## src/rtl/bin2onehot_decoder_reg_if.sv

```systemverilog
// Handshake bundle for bin2onehot_decoder_reg: index/mode input side, code/error output side.
interface bin2onehot_decoder_reg_if #(
  parameter int BIN_W     = 3,
  parameter int OUT_W     = 8,
  parameter int ERR_CNT_W = 8
);
  logic [BIN_W-1:0]     Bin;
  logic [1:0]           Mode;
  logic                 in_valid;
  logic                 in_ready;
  logic                 Rot;
  logic [OUT_W-1:0]     OneHotCode;
  logic                 out_valid;
  logic                 out_ready;
  logic                 err;
  logic [ERR_CNT_W-1:0] err_cnt;

  modport master (
    output Bin, Mode, in_valid, Rot, out_ready,
    input  in_ready, OneHotCode, out_valid, err, err_cnt
  );

  modport slave (
    input  Bin, Mode, in_valid, Rot, out_ready,
    output in_ready, OneHotCode, out_valid, err, err_cnt
  );
endinterface

```

## src/rtl/bin2onehot_decoder_reg.sv

```systemverilog
// Registered binary-to-code decoder (one-hot / thermometer / one-cold) with a one-entry
// valid/ready stage, in-place index rotation and a saturating out-of-range counter.
module bin2onehot_decoder_reg #(
  parameter int BIN_W     = 3,
  parameter int OUT_W     = 8,
  parameter int ERR_CNT_W = 8
) (
  input  logic                       clk,
  input  logic                       reset,
  bin2onehot_decoder_reg_if.slave    bus
);

  typedef enum logic [1:0] {
    ModeOneHot  = 2'b00,
    ModeTherm   = 2'b01,
    ModeOneCold = 2'b10,
    ModeAlias   = 2'b11
  } mode_t;

  // One extra bit so OUT_W == 2**BIN_W is representable as the range limit.
  localparam logic [BIN_W:0]   OutWLim = (BIN_W+1)'(OUT_W);
  localparam logic [BIN_W-1:0] LastIdx = BIN_W'(OUT_W-1);

  logic [BIN_W-1:0]     idx;
  mode_t                mode;
  logic [OUT_W-1:0]     code;
  logic                 outValid;
  logic                 errQ;
  logic [ERR_CNT_W-1:0] errCnt;

  logic                 inReady;
  logic                 accept;
  logic                 consume;
  logic                 rotate;
  logic                 binOor;
  logic [BIN_W-1:0]     rotIdx;

  function automatic logic outOfRange(input logic [BIN_W-1:0] k);
    return {1'b0, k} >= OutWLim;
  endfunction

  function automatic logic [OUT_W-1:0] encode(input logic [BIN_W-1:0] k, input mode_t m);
    logic [OUT_W-1:0] c;
    logic [31:0]      kk;
    c  = '0;
    kk = 32'(k);
    if (!outOfRange(k)) begin
      for (int unsigned i = 0; i < OUT_W; i++) begin
        case (m)
          ModeTherm:   c[i] = (i <= kk);
          ModeOneCold: c[i] = (i != kk);
          default:     c[i] = (i == kk);
        endcase
      end
    end
    return c;
  endfunction

  always_comb begin
    inReady = !outValid || bus.out_ready;
    accept  = bus.in_valid && inReady;
    consume = outValid && bus.out_ready;
    rotate  = bus.Rot && outValid && !errQ && !bus.out_ready;
    binOor  = outOfRange(bus.Bin);
    rotIdx  = (idx == LastIdx) ? '0 : idx + BIN_W'(1);
  end

  // Priority: reset > accept > consume > rotate.
  always_ff @(posedge clk) begin
    if (reset) begin
      idx      <= '0;
      mode     <= ModeOneHot;
      code     <= '0;
      outValid <= 1'b0;
      errQ     <= 1'b0;
      errCnt   <= '0;
    end else if (accept) begin
      idx      <= bus.Bin;
      mode     <= mode_t'(bus.Mode);
      code     <= encode(bus.Bin, mode_t'(bus.Mode));
      outValid <= 1'b1;
      errQ     <= binOor;
      if (binOor && (errCnt != '1)) begin
        errCnt <= errCnt + ERR_CNT_W'(1);
      end
    end else if (consume) begin
      outValid <= 1'b0;
    end else if (rotate) begin
      idx  <= rotIdx;
      code <= encode(rotIdx, mode);
    end
  end

  assign bus.in_ready   = inReady;
  assign bus.OneHotCode = code;
  assign bus.out_valid  = outValid;
  assign bus.err        = errQ;
  assign bus.err_cnt    = errCnt;

endmodule

```

## src/flat_wrapper.sv

```systemverilog
// flat-port wrapper written by rule: the top's interface ports become plain ports
module bin2onehot_decoder_reg_flat 
#(
  parameter int BIN_W     = 3,
  parameter int OUT_W     = 8,
  parameter int ERR_CNT_W = 8
)
  (clk, reset, bus_Bin, bus_Mode, bus_in_valid, bus_Rot, bus_out_ready, bus_in_ready, bus_OneHotCode, bus_out_valid, bus_err, bus_err_cnt);
  bin2onehot_decoder_reg_if #(.BIN_W(BIN_W), .OUT_W(OUT_W), .ERR_CNT_W(ERR_CNT_W)) bus_i ();
  input  logic clk;
  input  logic reset;
  input wire logic [$bits(bus_i.Bin)-1:0] bus_Bin;
  input wire logic [$bits(bus_i.Mode)-1:0] bus_Mode;
  input wire logic [$bits(bus_i.in_valid)-1:0] bus_in_valid;
  input wire logic [$bits(bus_i.Rot)-1:0] bus_Rot;
  input wire logic [$bits(bus_i.out_ready)-1:0] bus_out_ready;
  output wire logic [$bits(bus_i.in_ready)-1:0] bus_in_ready;
  output wire logic [$bits(bus_i.OneHotCode)-1:0] bus_OneHotCode;
  output wire logic [$bits(bus_i.out_valid)-1:0] bus_out_valid;
  output wire logic [$bits(bus_i.err)-1:0] bus_err;
  output wire logic [$bits(bus_i.err_cnt)-1:0] bus_err_cnt;
  assign bus_i.Bin = bus_Bin;
  assign bus_i.Mode = bus_Mode;
  assign bus_i.in_valid = bus_in_valid;
  assign bus_i.Rot = bus_Rot;
  assign bus_i.out_ready = bus_out_ready;
  assign bus_in_ready = bus_i.in_ready;
  assign bus_OneHotCode = bus_i.OneHotCode;
  assign bus_out_valid = bus_i.out_valid;
  assign bus_err = bus_i.err;
  assign bus_err_cnt = bus_i.err_cnt;
  bin2onehot_decoder_reg #(.BIN_W(BIN_W), .OUT_W(OUT_W), .ERR_CNT_W(ERR_CNT_W)) u_core (.clk(clk), .reset(reset), .bus(bus_i));
endmodule
```

## config.mk

```make
export PLATFORM = ihp-sg13g2
export DESIGN_NAME = bin2onehot_decoder_reg_flat
export DESIGN_NICKNAME = d
export VERILOG_FILES = /design/src/rtl/bin2onehot_decoder_reg_if.sv /design/src/rtl/bin2onehot_decoder_reg.sv /design/src/flat_wrapper.sv
export SDC_FILE = /design/constraint.sdc
export NUM_CORES = 1
export LEC_CHECK = 0
export ABC_AREA = 1
export BUFFER_PORTS_ARGS = -buffer_cell sg13g2_buf_2
export CELL_PAD_IN_SITES_DETAIL_PLACEMENT = 0
export CELL_PAD_IN_SITES_GLOBAL_PLACEMENT = 1
export CORE_MARGIN = 18
export CORE_UTILIZATION = 35
export DETAILED_ROUTE_END_ITERATION = 16
export PLACE_DENSITY = 0.8
export SYNTH_ARGS = -nofsm -noshare
export SYNTH_HDL_FRONTEND = slang
export SYNTH_SLANG_ARGS = --single-unit
```

## constraint.sdc

```tcl
create_clock -name clk -period 0.92 [get_ports clk]
set_input_delay 0.092 -clock clk [delete_from_list [all_inputs] [get_ports clk]]
set_output_delay 0.092 -clock clk [all_outputs]
set_load 0.01 [all_outputs]
```

Yosys cells after proc, flatten, opt, wreduce, memory -nomap -nowiden:

Index checks and enable logic that the tools add are counted.

* reductions and logical operators: 14
* add/sub/neg operators: 1
* equality and inequality tests: 34
* $lt $le $gt $ge: 14
* mux-type cells: 25

Operator list (number)
* 1-bit one-hot mux with 2 select lines: 16
* 3-bit == test (first input constant): 8
* 3-bit less-or-equal comparator (first input constant): 8
* 8-bit 2-to-1 mux: 3
* 3-bit inequality test (first input constant): 8
* 2-bit by 3-bit == test with 1-bit output (first input constant): 4
* 2-bit by 3-bit less-or-equal comparator with 1-bit output (first input constant): 4
* 3-bit 2-to-1 mux: 4
* 2-bit by 3-bit inequality test with 1-bit output (first input constant): 4
* 1-bit by 3-bit == test with 1-bit output (first input constant): 2
* 1-bit by 3-bit less-or-equal comparator with 1-bit output (first input constant): 2
* 3-bit zero test: 2
* 1-bit by 3-bit inequality test with 1-bit output (first input constant): 2
* 3-bit nonzero test: 2
* 2-bit by 1-bit == test with 1-bit output (second input constant): 2
* 2-bit == test (second input constant): 2
* 1-bit logical AND: 4
* 2-bit nonzero test: 2
* 3-bit by 1-bit adder with 3-bit output (second input constant): 1
* 3-bit == test (second input constant): 1
* 1-bit zero test: 2
* 1-bit 2-to-1 mux: 2
* 2-bit by 1-bit inequality test with 1-bit output (second input constant): 1
* 2-bit AND reduction: 1
* 1-bit logical OR: 1

* input port bits: 10
* output and inout bits: 19
* bits in registers: 14
* word-level logic and storage cells: 92

Logic depth before layout (Yosys ltp):

Gate-level depths: netlist of the first run.

* word-level depth: 7
* depth in mapped cells: 10
* depth with buffers taken out: 9

Worst setup path before layout of the first run:

No wires, ideal clock.

* path type: register to register
* start point: register u_core.outValid (netlist: u_core.bus.out_valid)
* end point: register u_core.code[5] (netlist: u_core.bus.OneHotCode[5])
* path buffers: 1
* required time: 0.795 ns
* path slack: 0.096 ns
* arrival: 0.699 ns
* cell stages (with the launch flop): 7
* library setup time: 0.125 ns
* clock period less this slack: 0.824 ns
* cell sequence: dfrbpq_1 > nand2_2 > nand2_2 > nand2_2 > buf_8 > o21ai_1 > a21oi_1

* longest elaborated chain between the ends: 5
* elaborated cells between the ends (all ways): 10
* those cells by class: 1 x eq/ne; 1 x mux; 8 x reduce/logical

Ends and longest elaborated chain
* start, declared: RTL line bin2onehot_decoder_reg.sv:27 `logic outValid;`
* start signal, assigned: RTL line bin2onehot_decoder_reg.sv:74 `outValid <= 1'b0;`
* start signal, assigned: RTL line bin2onehot_decoder_reg.sv:81 `outValid <= 1'b1;`
* start signal, assigned: RTL line bin2onehot_decoder_reg.sv:87 `outValid <= 1'b0;`
* 1-bit zero test *: RTL line bin2onehot_decoder_reg.sv:60 `inReady = !outValid || bus.out_ready;`
* 1-bit logical OR *: RTL line bin2onehot_decoder_reg.sv:60
* named net bus_in_ready: RTL line flat_wrapper.sv:17 `output wire logic [$bits(bus_i.in_ready)-1:0] bus_in_ready;`
* 1-bit logical AND *: RTL line bin2onehot_decoder_reg.sv:61 `accept = bus.in_valid && inReady;`
* 2-bit by 1-bit inequality test with 1-bit output (no line) / 2-bit nonzero test (equally long branches)
* 2-bit AND reduction (no line)
* end signal, assigned: RTL line bin2onehot_decoder_reg.sv:80 `code <= encode(bus.Bin, mode_t'(bus.Mode));`
* end signal, assigned: RTL line bin2onehot_decoder_reg.sv:90 `code <= encode(rotIdx, mode);`
* end, declared: RTL line bin2onehot_decoder_reg.sv:26 `logic [OUT_W-1:0] code;`

Mark *: on every way through the listed nets, which the timed path passes. The rest lies on a longest branch.
A chain may end at the register's enable or synchronous reset.

Worst setup path after layout of the first run:

* start point: register u_core.idx[1]
* end point: register u_core.code[1] (netlist: u_core.bus.OneHotCode[1])

* longest elaborated chain between the ends: 7
* elaborated cells between the ends (all ways): 10
* those cells by class: 1 x add/sub; 1 x order compare; 3 x eq/ne; 5 x mux

Ends and longest elaborated chain
* start, declared: RTL line bin2onehot_decoder_reg.sv:24 `logic [BIN_W-1:0] idx;`
* start signal, assigned: RTL line bin2onehot_decoder_reg.sv:78 `idx <= bus.Bin;`
* start signal, assigned: RTL line bin2onehot_decoder_reg.sv:89 `idx <= rotIdx;`
* 3-bit by 1-bit adder with 3-bit output / 3-bit == test (equally long branches): RTL line bin2onehot_decoder_reg.sv:65 `rotIdx = (idx == LastIdx) ? '0 : idx + BIN_W'(1);`
* 3-bit 2-to-1 mux *: RTL line bin2onehot_decoder_reg.sv:65
* 1-bit by 3-bit less-or-equal comparator with 1-bit output, or another cell as far along: RTL line bin2onehot_decoder_reg.sv:50 `ModeTherm: c[i] = (i <= kk);`
* 1-bit one-hot mux with 2 select lines *: RTL line bin2onehot_decoder_reg.sv:49 `case (m)`
* 8-bit 2-to-1 mux *: RTL line bin2onehot_decoder_reg.sv:88 `end else if (rotate) begin`
* 8-bit 2-to-1 mux *: RTL line bin2onehot_decoder_reg.sv:86 `end else if (consume) begin`
* 8-bit 2-to-1 mux *: RTL line bin2onehot_decoder_reg.sv:77 `end else if (accept) begin`

Every way passes the cells marked *; elsewhere a longest branch is shown, timed or not. The select of a mux whose other input is x is not followed.

==> metrics, run 1 <==
antenna violations before repair=0; post-synthesis mux area share=0; HPWL reported at the end of detailed placement=3.90 mm; final setup fails=1; Via density=5.31; Tightest Hold Check Type=in2reg; worst reg2reg endpoint=u_core.bus.OneHotCode[1]$_SDFFE_PP0P_; Worst Max-Slew Pin Slew=0.179 ns; most common library cell in the layout ignoring fill and taps=buf_1; tap cells=0; worst IR drop on VDD=5830 uV; clk sink count=14; Final Critical Period=0.942 ns; antenna viol nets, final=0; CTS buffer count=3; critical path capture point=u_core.bus.OneHotCode[1]$_SDFFE_PP0P_; vias=1355; Worst Setup SP=u_core.idx[1]$_SDFFE_PP0P_; Slew Limit Fails=0; WL/cell=19.6 um; uppermost layer routed=Metal4; GRT Util Overall=0.0508; Area contributors post-synth=dfrbpq_1, a21oi_1, nand2_1; ANT cells=0; initial DRC count=74; max-fanout violation count=0; global route total overflow=0; WL final=5.01 mm; P per Cell Area=559 mW/mm2; Mapped Area=0.00226 mm2; Cell Rows=21; relative slew slack=0.929; port bufs=19; CTS H-tree depth=1; Final #Nets=267; Syn Area/Cell=12.1 um2; first-pass GRT wire length=8.04 mm; failing checks=setup timing; WS Path Type=reg2reg; fmax=1060 MHz; area grow syn2layout=27.6%; Synth cell types=23; worst slack, placed=-0.00908 ns; Simple-Gate Fraction of Synth Area=0.304; Synth Register Bits=14; chip width=116 um; Compound-Gate Fraction of Synth Area=0.211; 1st-pass router iterations=4; Finished Core Util=0.455; commonest non-fill, non-tap cells in the layout=buf_1, nand2_1, o21ai_1; crit share post-route=1.02; initial core utilization=0.357; crit path launch type=flip-flop; main combinational cell family by area after synthesis=simple AND/OR/NAND/NOR gates; Yosys top cell area share=0.304; Max Cap Viol=0; Primary FF master, synth=dfrbpq_1; post-synthesis sequential area ratio=0.304; R2R Setup Slk=-0.02 ns; CP Capture Type=flip-flop; wl on Metal2=2.94 mm; Clock Skew=0.00212 ns; IO Count=29; Post-Synthesis Cells=186; setup_tns=-0.0223 ns; R2R cell count=6; Core ar.=0.00633 mm2; Die Y=116 um; Hold WS=0.0714 ns; Clock Latency Late Sink=0.17 ns; Crit Path Max Fanout=7; CTS tree=built; cell area after layout=0.00288 mm2; GP Congestion=0.485; XOR/XNOR Fraction of Synth Area=0.0257; RR Startpoint=u_core.idx[1]$_SDFFE_PP0P_; largest net degree at the start of global routing=9; Metal3 wire length=1.91 mm; DP Area=0.00263 mm2; CP required=0.97 ns; status=complete, but fails checks; Final Hold Vio Count=0; clock root buffer=buf_4; # DRC=0; Bufs on Longest Clock Path=2; final worst slack=-0.0223 ns; CP arrival=1.00 ns; vias in the first global route=1355; Leak=221 nW; share of cells above drive strength 1=0.271; full die area=0.0135 mm2; routed length on Metal4=149 um; cell taking the most area after synthesis=dfrbpq_1; RSZ-0062 raised after global routing=yes; clock-pin slew on the worst setup and hold paths=0.05 ns; Ys Warns=1
through the flow:
stage,power [mW],std cells
after global placement,1.31,237
after floorplan,1.19,207
final,1.61,255
after global routing,1.70,255
after detailed placement,1.31,237
after CTS,1.57,243
how the worst min path moves through the flow:
stage          start                                    end  slack [ns]  cells after the start
2_1_floorplan  reset  u_core.bus.OneHotCode[2]$_SDFFE_PP0P_        0.14                      1
3_3_place_gp   reset  u_core.bus.OneHotCode[4]$_SDFFE_PP0P_        0.26                      2
3_5_place_dp   reset  u_core.bus.OneHotCode[2]$_SDFFE_PP0P_        0.26                      2
4_1_cts        reset      u_core.bus.out_valid$_SDFFE_PP0P_        0.07                      2
5_1_grt        reset      u_core.bus.out_valid$_SDFFE_PP0P_        0.07                      2
6_report       reset      u_core.bus.out_valid$_SDFFE_PP0P_        0.07                      2
synthesized netlist by cell type, types with 5 or more instances:
cell type,count
nor3_1,7
inv_1,8
a21oi_1,27
dfrbpq_1,14
nor2_1,16
inv_2,5
nand2_2,9
nand2_1,30
o21ai_1,24
buf_8,6
nand3_1,13
buf_1,9
worst max-delay path, cell delays in order (launching register included):
cell	delay [ns]
dfrbpq_2	0.23
nand3_1	0.16
buf_1	0.11
a21oi_1	0.07
nand2_1	0.08
o21ai_1	0.08
a21oi_1	0.09
what timing repair did:
item	CTS	global route
setup buffers	3	12
pin swaps	3	9
hold buffers	0	0
endpoints found under the setup margin	4	11
resized for setup	5	19
registers in the layout, indices dropped and copies added, names as in the netlist:
signal                 count
u_core.bus.out_valid       1
u_core.idx                 3
u_core.mode                2
u_core.bus.OneHotCode      8
metal layers:
metal   up-vias  GRT usage
Metal5        -          0
Metal4        0          0
Metal3       31     0.0731
Metal2      590      0.139
Metal1      734          -
power breakdown:
| group | internal [mW] | switching (mW) |
|---|---|---|
| Combinational | 0.187 | 0.255 |
| Sequential | 0.889 | 0.0291 |
| Clock | 0.121 | 0.128 |
| Total | 1.20 | 0.412 |
kinds of logic after synthesis:
kind of cell	count (synthesis)
XOR/XNOR	4
AND/OR/NAND/NOR	82
buffers and inverters	32
other	2
AO/OA/AOI/OAI	52
flip-flops	14
final cells by class:
| type | instances | area (um2) |
|---|---|---|
| multi-input combinational | 138 | 1270 |
| timing repair buffer | 61 | 579 |
| fill | 436 | 3450 |
| tie | 23 | 167 |
| clock buffer | 3 | 43.5 |
| sequential | 14 | 693 |
| inverter | 16 | 129 |
(Power assumes the default switching activity.)
==> run 2, diff against run 1 <==
--- a/config.mk
+++ b/config.mk
@@ -12,7 +12,7 @@
 export CORE_MARGIN = 18
 export CORE_UTILIZATION = 35
 export DETAILED_ROUTE_END_ITERATION = 16
-export PLACE_DENSITY = 0.8
+export PLACE_DENSITY_LB_ADDON = 0.1
 export SYNTH_ARGS = -nofsm -noshare
 export SYNTH_HDL_FRONTEND = slang
 export SYNTH_SLANG_ARGS = --single-unit
==> run 2 against run 1 <==
Against the previous run:
- the flow now finishes without violations
- sequential power barely moved
- combinational power grew 5.9%
- maximum frequency increased by 4.4%
- non-clock buffer count shrank 2
- register-to-register slack better by 0.04 ns
- utilization rose by 0.92 points
- clock power grew 9.3%
- hold slack worse by 0.029 ns
- setup slack better by 0.040 ns
==> metrics, run 2 (synthesis results as in run 1) <==
Leak=222 nW (was 221 nW); GP Congestion=0.540 (was 0.485); Cell Rows=21 (unchanged); Max Cap Viol=0 (unchanged); Largest register FFs=8 (unchanged); IO Count=29 (unchanged); Layout Cells excl Fill=253 (was 255); first-pass GRT wire length=8.16 mm (was 8.04 mm); Final Hold Vio Count=0 (unchanged); P per Cell Area=564 mW/mm2 (was 559 mW/mm2); vias in the first global route=1342 (was 1355); Hold WS=0.0427 ns (was 0.0714 ns); dpl cells=236 (was 237); CP required=0.97 ns (about the same); full die area=0.0135 mm2 (unchanged); final setup fails=0 (was 1); Die Y=116 um (unchanged); max-fanout violation count=0 (unchanged); Clock Skew=0.00323 ns (was 0.00212 ns); HPWL reported at the end of detailed placement=4.23 mm (was 3.90 mm); worst IR drop on VDD=3400 uV (was 5830 uV); Cell Chain, Critical Path=nand2_2 -> nand2_2 -> buf_8 -> buf_16 -> nor2_2 -> a21oi_2 -> a21oi_1 (was nand3_1 -> buf_1 -> a21oi_1 -> nand2_1 -> o21ai_1 -> a21oi_1); Slew Limit Fails=0 (unchanged); RSZ-0062 raised after global routing=yes (unchanged); area grow syn2layout=30.1% (was 27.6%); Core ar.=0.00633 mm2 (unchanged); CTS H-tree depth=1 (unchanged); total power=1.66 mW (was 1.61 mW); slowest CP cell=dfrbpq_2 (unchanged); chip width=116 um (unchanged); vias=1376 (was 1355); Finished Core Util=0.464 (was 0.455); fmax=1110 MHz (was 1060 MHz); clock-pin slew on the worst setup and hold paths=0.06 ns (was 0.05 ns); initial DRC count=82 (was 74); antenna violations before repair=0 (unchanged); tap cells=0 (unchanged); Worst Max-Slew Pin Slew=0.199 ns (was 0.179 ns); Clock Latency Late Sink=0.18 ns (was 0.17 ns); global route total overflow=0 (unchanged); status=finished clean (was complete, but fails checks); CTS buffer count=3 (unchanged); Final #Nets=265 (was 267); WS Path Type=reg2reg (unchanged); # DRC=0 (unchanged); crit share post-route=0.981 (was 1.02); ANT cells=0 (unchanged); relative slew slack=0.921 (was 0.929); antenna viol nets, final=0 (unchanged); Critical Path Most Common Cell=nand2_2 (was a21oi_1); CP arrival=0.96 ns (was 1.00 ns); CP Capture Type=flip-flop (unchanged); commonest non-fill, non-tap cells in the layout=buf_2, buf_1, o21ai_1, nand2_1, a21oi_1 (was buf_1, nand2_1, o21ai_1); CTS tree=built (unchanged); initial core utilization=0.357 (unchanged); Bufs on Longest Clock Path=2 (unchanged); crit path launch type=flip-flop (unchanged); Crit Path Max Fanout=7 (unchanged); largest net degree at the start of global routing=9 (unchanged); max incr delay on CP=0.20 ns (was 0.23 ns); share of cells above drive strength 1=0.344 (was 0.271); GRT Util Overall=0.0527 (was 0.0508); WL final=5.51 mm (was 5.01 mm); worst path bufs/invs=2 (was 1); Filler cells=421 (was 436); CP top delay family=simple AND/OR/NAND/NOR gates (was compound AO/OA/AOI/OAI gates); clk sink count=14 (unchanged); WL/cell=21.8 um (was 19.6 um); 1st-pass router iterations=4 (unchanged); Tightest Hold Check Type=in2reg (unchanged); Via density=5.44 (was 5.31); clock root buffer=buf_4 (unchanged); Final Critical Period=0.903 ns (was 0.942 ns); port bufs=19 (unchanged)
run 2: where the power goes:
group | switching, mW | total, mW | internal [mW]
Combinational | 0.276 | 0.468 | 0.193
Sequential | 0.0293 | 0.918 | 0.889
Clock | 0.150 | 0.271 | 0.121
run 2: final timing paths:
path | startpoint | end | slack (ns) | cells after the start
worst max-delay path | u_core.bus.out_valid$_SDFFE_PP0P_ | u_core.idx[1]$_SDFFE_PP0P_ | 0.02 | 7
worst min-delay path | reset | u_core.bus.OneHotCode[4]$_SDFFE_PP0P_ | 0.04 | 2
worst max register to register | u_core.bus.out_valid$_SDFFE_PP0P_ | u_core.idx[1]$_SDFFE_PP0P_ | 0.02 | 7
worst min register to register | u_core.bus.OneHotCode[2]$_SDFFE_PP0P_ | u_core.bus.OneHotCode[2]$_SDFFE_PP0P_ | 0.31 | 2
run 2: final cells by class:
class	count	area [um2]	share of cell area
multi-input combinational	138	1330	0.453
tie	23	167	0.0568
sequential	14	695	0.237
inverter	16	129	0.0439
timing repair buffer	59	572	0.195
clock buffer	3	43.5	0.0148
run 2: per-layer routing:
layer   vias to the layer above  wire length [um]  part of all wire  GRT usage
Metal5                        -                 0                 0          0
Metal4                        0               175             0.032          0
Metal3                       30              2330              0.42     0.0801
Metal2                      619              3000              0.54      0.138
Metal1                      727                 -                 -          -
run 2: what timing repair did:
action | in CTS | in global routing
pin swaps | 1 | 20
hold buffers | 0 | 0
gates resized for setup | 5 | 35
setup buffers | 0 | 14
setup endpoints to repair | 5 | 11
run 2: worst register-to-register path, delay by kind of cell (launching register included):
| kind | cells | stage delay, ns |
|---|---|---|
| flops | 1 | 0.20 |
| buf+inv | 2 | 0.19 |
| simple gates | 3 | 0.24 |
| compound gates | 2 | 0.15 |
run 2: through the flow:
step / TNS [ns] / cell area, um2 / setup WS (ns)
2_1_floorplan: 0 / 2410 / 0.0961
3_3_place_gp: -0.0687 / 2600 / -0.0553
3_5_place_dp: -0.0639 / 2600 / -0.0632
4_1_cts: -0.00265 / 2660 / -0.00265
5_1_grt: -0.285 / 2940 / -0.0576
6_report: 0 / 2940 / 0.0173
==> run 3, diff against run 2 <==
--- a/config.mk
+++ b/config.mk
@@ -5,7 +5,6 @@
 export SDC_FILE = /design/constraint.sdc
 export NUM_CORES = 1
 export LEC_CHECK = 0
-export ABC_AREA = 1
 export BUFFER_PORTS_ARGS = -buffer_cell sg13g2_buf_2
 export CELL_PAD_IN_SITES_DETAIL_PLACEMENT = 0
 export CELL_PAD_IN_SITES_GLOBAL_PLACEMENT = 1
@@ -13,6 +12,7 @@
 export CORE_UTILIZATION = 35
 export DETAILED_ROUTE_END_ITERATION = 16
 export PLACE_DENSITY_LB_ADDON = 0.1
+export RECOVER_POWER = 100
 export SYNTH_ARGS = -nofsm -noshare
 export SYNTH_HDL_FRONTEND = slang
 export SYNTH_SLANG_ARGS = --single-unit
==> run 3 against run 2 <==
Against the previous run:
- the flow now finishes with violations (setup timing)
- via count grew 5.9%
- area after synthesis grew 12%
- final cell count grew 4.3%
- critical path type unchanged
- critical endpoint is now u_core.bus.OneHotCode[6]$_SDFFE_PP0P_
- largest power group unchanged
==> metrics, run 3 <==
status=complete, but fails checks (was finished clean); failing checks=setup timing; ANT cells=0 (unchanged); WL/cell=20.9 um (was 21.8 um); WS Path Type=reg2reg (unchanged); XOR/XNOR Fraction of Synth Area=0.0460 (was 0.0257); fmax=1010 MHz (was 1110 MHz); Compound-Gate Fraction of Synth Area=0.236 (was 0.211); hold path cells=2 (unchanged); max-fanout violation count=0 (unchanged); full die area=0.0146 mm2 (was 0.0135 mm2); CTS H-tree depth=1 (unchanged); Die Y=121 um (was 116 um); Worst Max-Slew Pin Slew=0.187 ns (was 0.199 ns); 1st-pass router iterations=4 (unchanged); Area contributors post-synth=dfrbpq_1, o21ai_1, a21oi_1 (was dfrbpq_1, a21oi_1, nand2_1); worst slack, placed=-0.0809 ns (was -0.0632 ns); DP Area=0.00294 mm2 (was 0.00260 mm2); R2R cell count=6 (was 7); port bufs=19 (unchanged); P per Cell Area=508 mW/mm2 (was 564 mW/mm2); Leak=255 nW (was 222 nW); wl on Metal2=3.05 mm (was 3.00 mm); initial DRC count=66 (was 82); Metal3 wire length=2.41 mm (was 2.33 mm); main combinational cell family by area after synthesis=simple AND/OR/NAND/NOR gates (unchanged); Synth Register Bits=14 (unchanged); Slew Limit Fails=0 (unchanged); clk sink count=14 (unchanged); routed length on Metal4=68 um (was 175 um); dpl cells=256 (was 236); first-pass GRT wire length=8.97 mm (was 8.16 mm); most common library cell in the layout ignoring fill and taps=buf_1; CP required=0.95 ns (was 0.97 ns); largest net degree at the start of global routing=9 (unchanged); Primary FF master, synth=dfrbpq_1 (unchanged); Core ar.=0.00703 mm2 (was 0.00633 mm2); cell taking the most area after synthesis=dfrbpq_1 (unchanged); RSZ-0062 raised after global routing=yes (unchanged); IO Count=29 (unchanged); share of cells above drive strength 1=0.189 (was 0.344); Simple-Gate Fraction of Synth Area=0.268 (was 0.304); global route total overflow=0 (unchanged); Filler cells=471 (was 421); Layout Cells excl Fill=264 (was 253); Cell Rows=22 (was 21); CTS tree=built (unchanged); Final Hold Vio Count=0 (unchanged); Final Critical Period=0.989 ns (was 0.903 ns); Clock Latency Late Sink=0.17 ns (was 0.18 ns); initial core utilization=0.360 (was 0.357); CP Capture Type=flip-flop (unchanged); Via density=5.52 (was 5.44); Clock Skew=0.00223 ns (was 0.00323 ns); vias=1457 (was 1376); HPWL reported at the end of detailed placement=4.48 mm (was 4.23 mm); # DRC=0 (unchanged); final worst slack=-0.0692 ns (was 0.0173 ns); commonest non-fill, non-tap cells in the layout=buf_1, o21ai_1, a21oi_1, buf_2, nor2_1 (was buf_2, buf_1, o21ai_1, nand2_1, a21oi_1); Synth cell types=36 (was 23); Largest register FFs=8 (unchanged); most numerous cell in the Yosys netlist=o21ai_1 (was nand2_1); Post-Synthesis Cells=191 (was 186); antenna viol nets, final=0 (unchanged); crit share post-route=1.08 (was 0.981); worst IR drop on VDD=2200 uV (was 3400 uV); tap cells=0 (unchanged); GRT Util Overall=0.0540 (was 0.0527); GP Congestion=0.539 (was 0.540); post-synthesis sequential area ratio=0.272 (was 0.304); antenna violations before repair=0 (unchanged); Crit Path Max Fanout=8 (was 7); Bufs on Longest Clock Path=2 (unchanged); Commonest cells post-synth=o21ai_1, a21oi_1, nor2_1 (was nand2_1, a21oi_1, o21ai_1); Syn Area/Cell=13.2 um2 (was 12.1 um2); CTS buffer count=3 (unchanged); chip width=121 um (was 116 um); Final #Nets=275 (was 265); WL final=5.52 mm (was 5.51 mm); vias in the first global route=1498 (was 1342); Mapped Area=0.00253 mm2 (was 0.00226 mm2); crit path launch type=flip-flop (unchanged); Tightest Hold Check Type=in2reg (unchanged); Ys Warns=1 (unchanged); clock-pin slew on the worst setup and hold paths=0.05 ns (was 0.06 ns); Yosys top cell area share=0.272 (was 0.304); cell area after layout=0.00308 mm2 (was 0.00294 mm2); area grow syn2layout=22.1% (was 30.1%); final setup fails=7 (was 0); post-synthesis mux area share=0.0216 (was 0); CP arrival=1.02 ns (was 0.96 ns); Max Cap Viol=0 (unchanged); Post-CTS Hold Buffers=0 (unchanged); relative slew slack=0.925 (was 0.921); clock root buffer=buf_4 (unchanged)
run 3: cell type report:
type                            count  area (um2)  area share
Tie cell                           23         167      0.0541
Multi-Input combinational cell    144        1470       0.476
Timing Repair Buffer               72         662       0.215
Clock buffer                        4        50.8      0.0165
Inverter                            7        38.1      0.0124
Sequential cell                    14         697       0.226
run 3: repair_timing:
action | 4_1_cts | 5_1_grt
setup endpoints to repair | 8 | 13
pin swaps | 4 | 8
gates resized for setup | 10 | 8
setup buffers | 1 | 4
run 3: metal layers:
layer   GRT usage  share of wire  vias to the layer above
Metal1          -              -                      779
Metal2      0.136           0.55                      664
Metal3     0.0857           0.44                       14
Metal4          0          0.012                        0
Metal5          0              0                        -
run 3: metrics by stage:
step	utilization	hold slack (ns)	power [mW]	TNS, ns
after floorplan	-	0.150	1.18	0
final	0.439	0.0875	1.57	-0.290
after CTS	0.431	0.0832	1.56	-0.210
after global routing	0.439	0.0933	1.65	-0.997
after detailed placement	0.418	0.275	1.29	-0.287
after global placement	0.418	0.280	1.28	-0.143
run 3: power by group:
part           total (mW)  internal (mW)  switching, mW
Combinational       0.405          0.194          0.211
Clock               0.260          0.133          0.127
Sequential          0.903          0.878         0.0258
Total                1.57           1.20          0.364
run 3: worst paths after layout:
kind	endpoint	start	slack, ns
worst max-delay path	u_core.bus.OneHotCode[6]$_SDFFE_PP0P_	u_core.idx[1]$_SDFFE_PP0P_	-0.07
worst min-delay path	u_core.bus.OneHotCode[5]$_SDFFE_PP0P_	reset	0.09
worst max register to register	u_core.bus.OneHotCode[6]$_SDFFE_PP0P_	u_core.idx[1]$_SDFFE_PP0P_	-0.07
worst min register to register	u_core.bus.OneHotCode[0]$_SDFFE_PP0P_	u_core.bus.OneHotCode[0]$_SDFFE_PP0P_	0.36
run 3: worst max-delay path, stage by stage, from the launching register on:
cell	delay [ns]
dfrbpq_2	0.24
buf_2	0.11
nand2b_1	0.06
o21ai_1	0.10
a22oi_1	0.08
nand2b_2	0.13
a221oi_1	0.13
run 3: cells by family after synthesis:
kind of cell / after synthesis
XOR/XNOR: 8
flip-flops: 14
other: 2
AO/OA/AOI/OAI: 59
AND/OR/NAND/NOR: 74
buffers and inverters: 31
multiplexers: 3
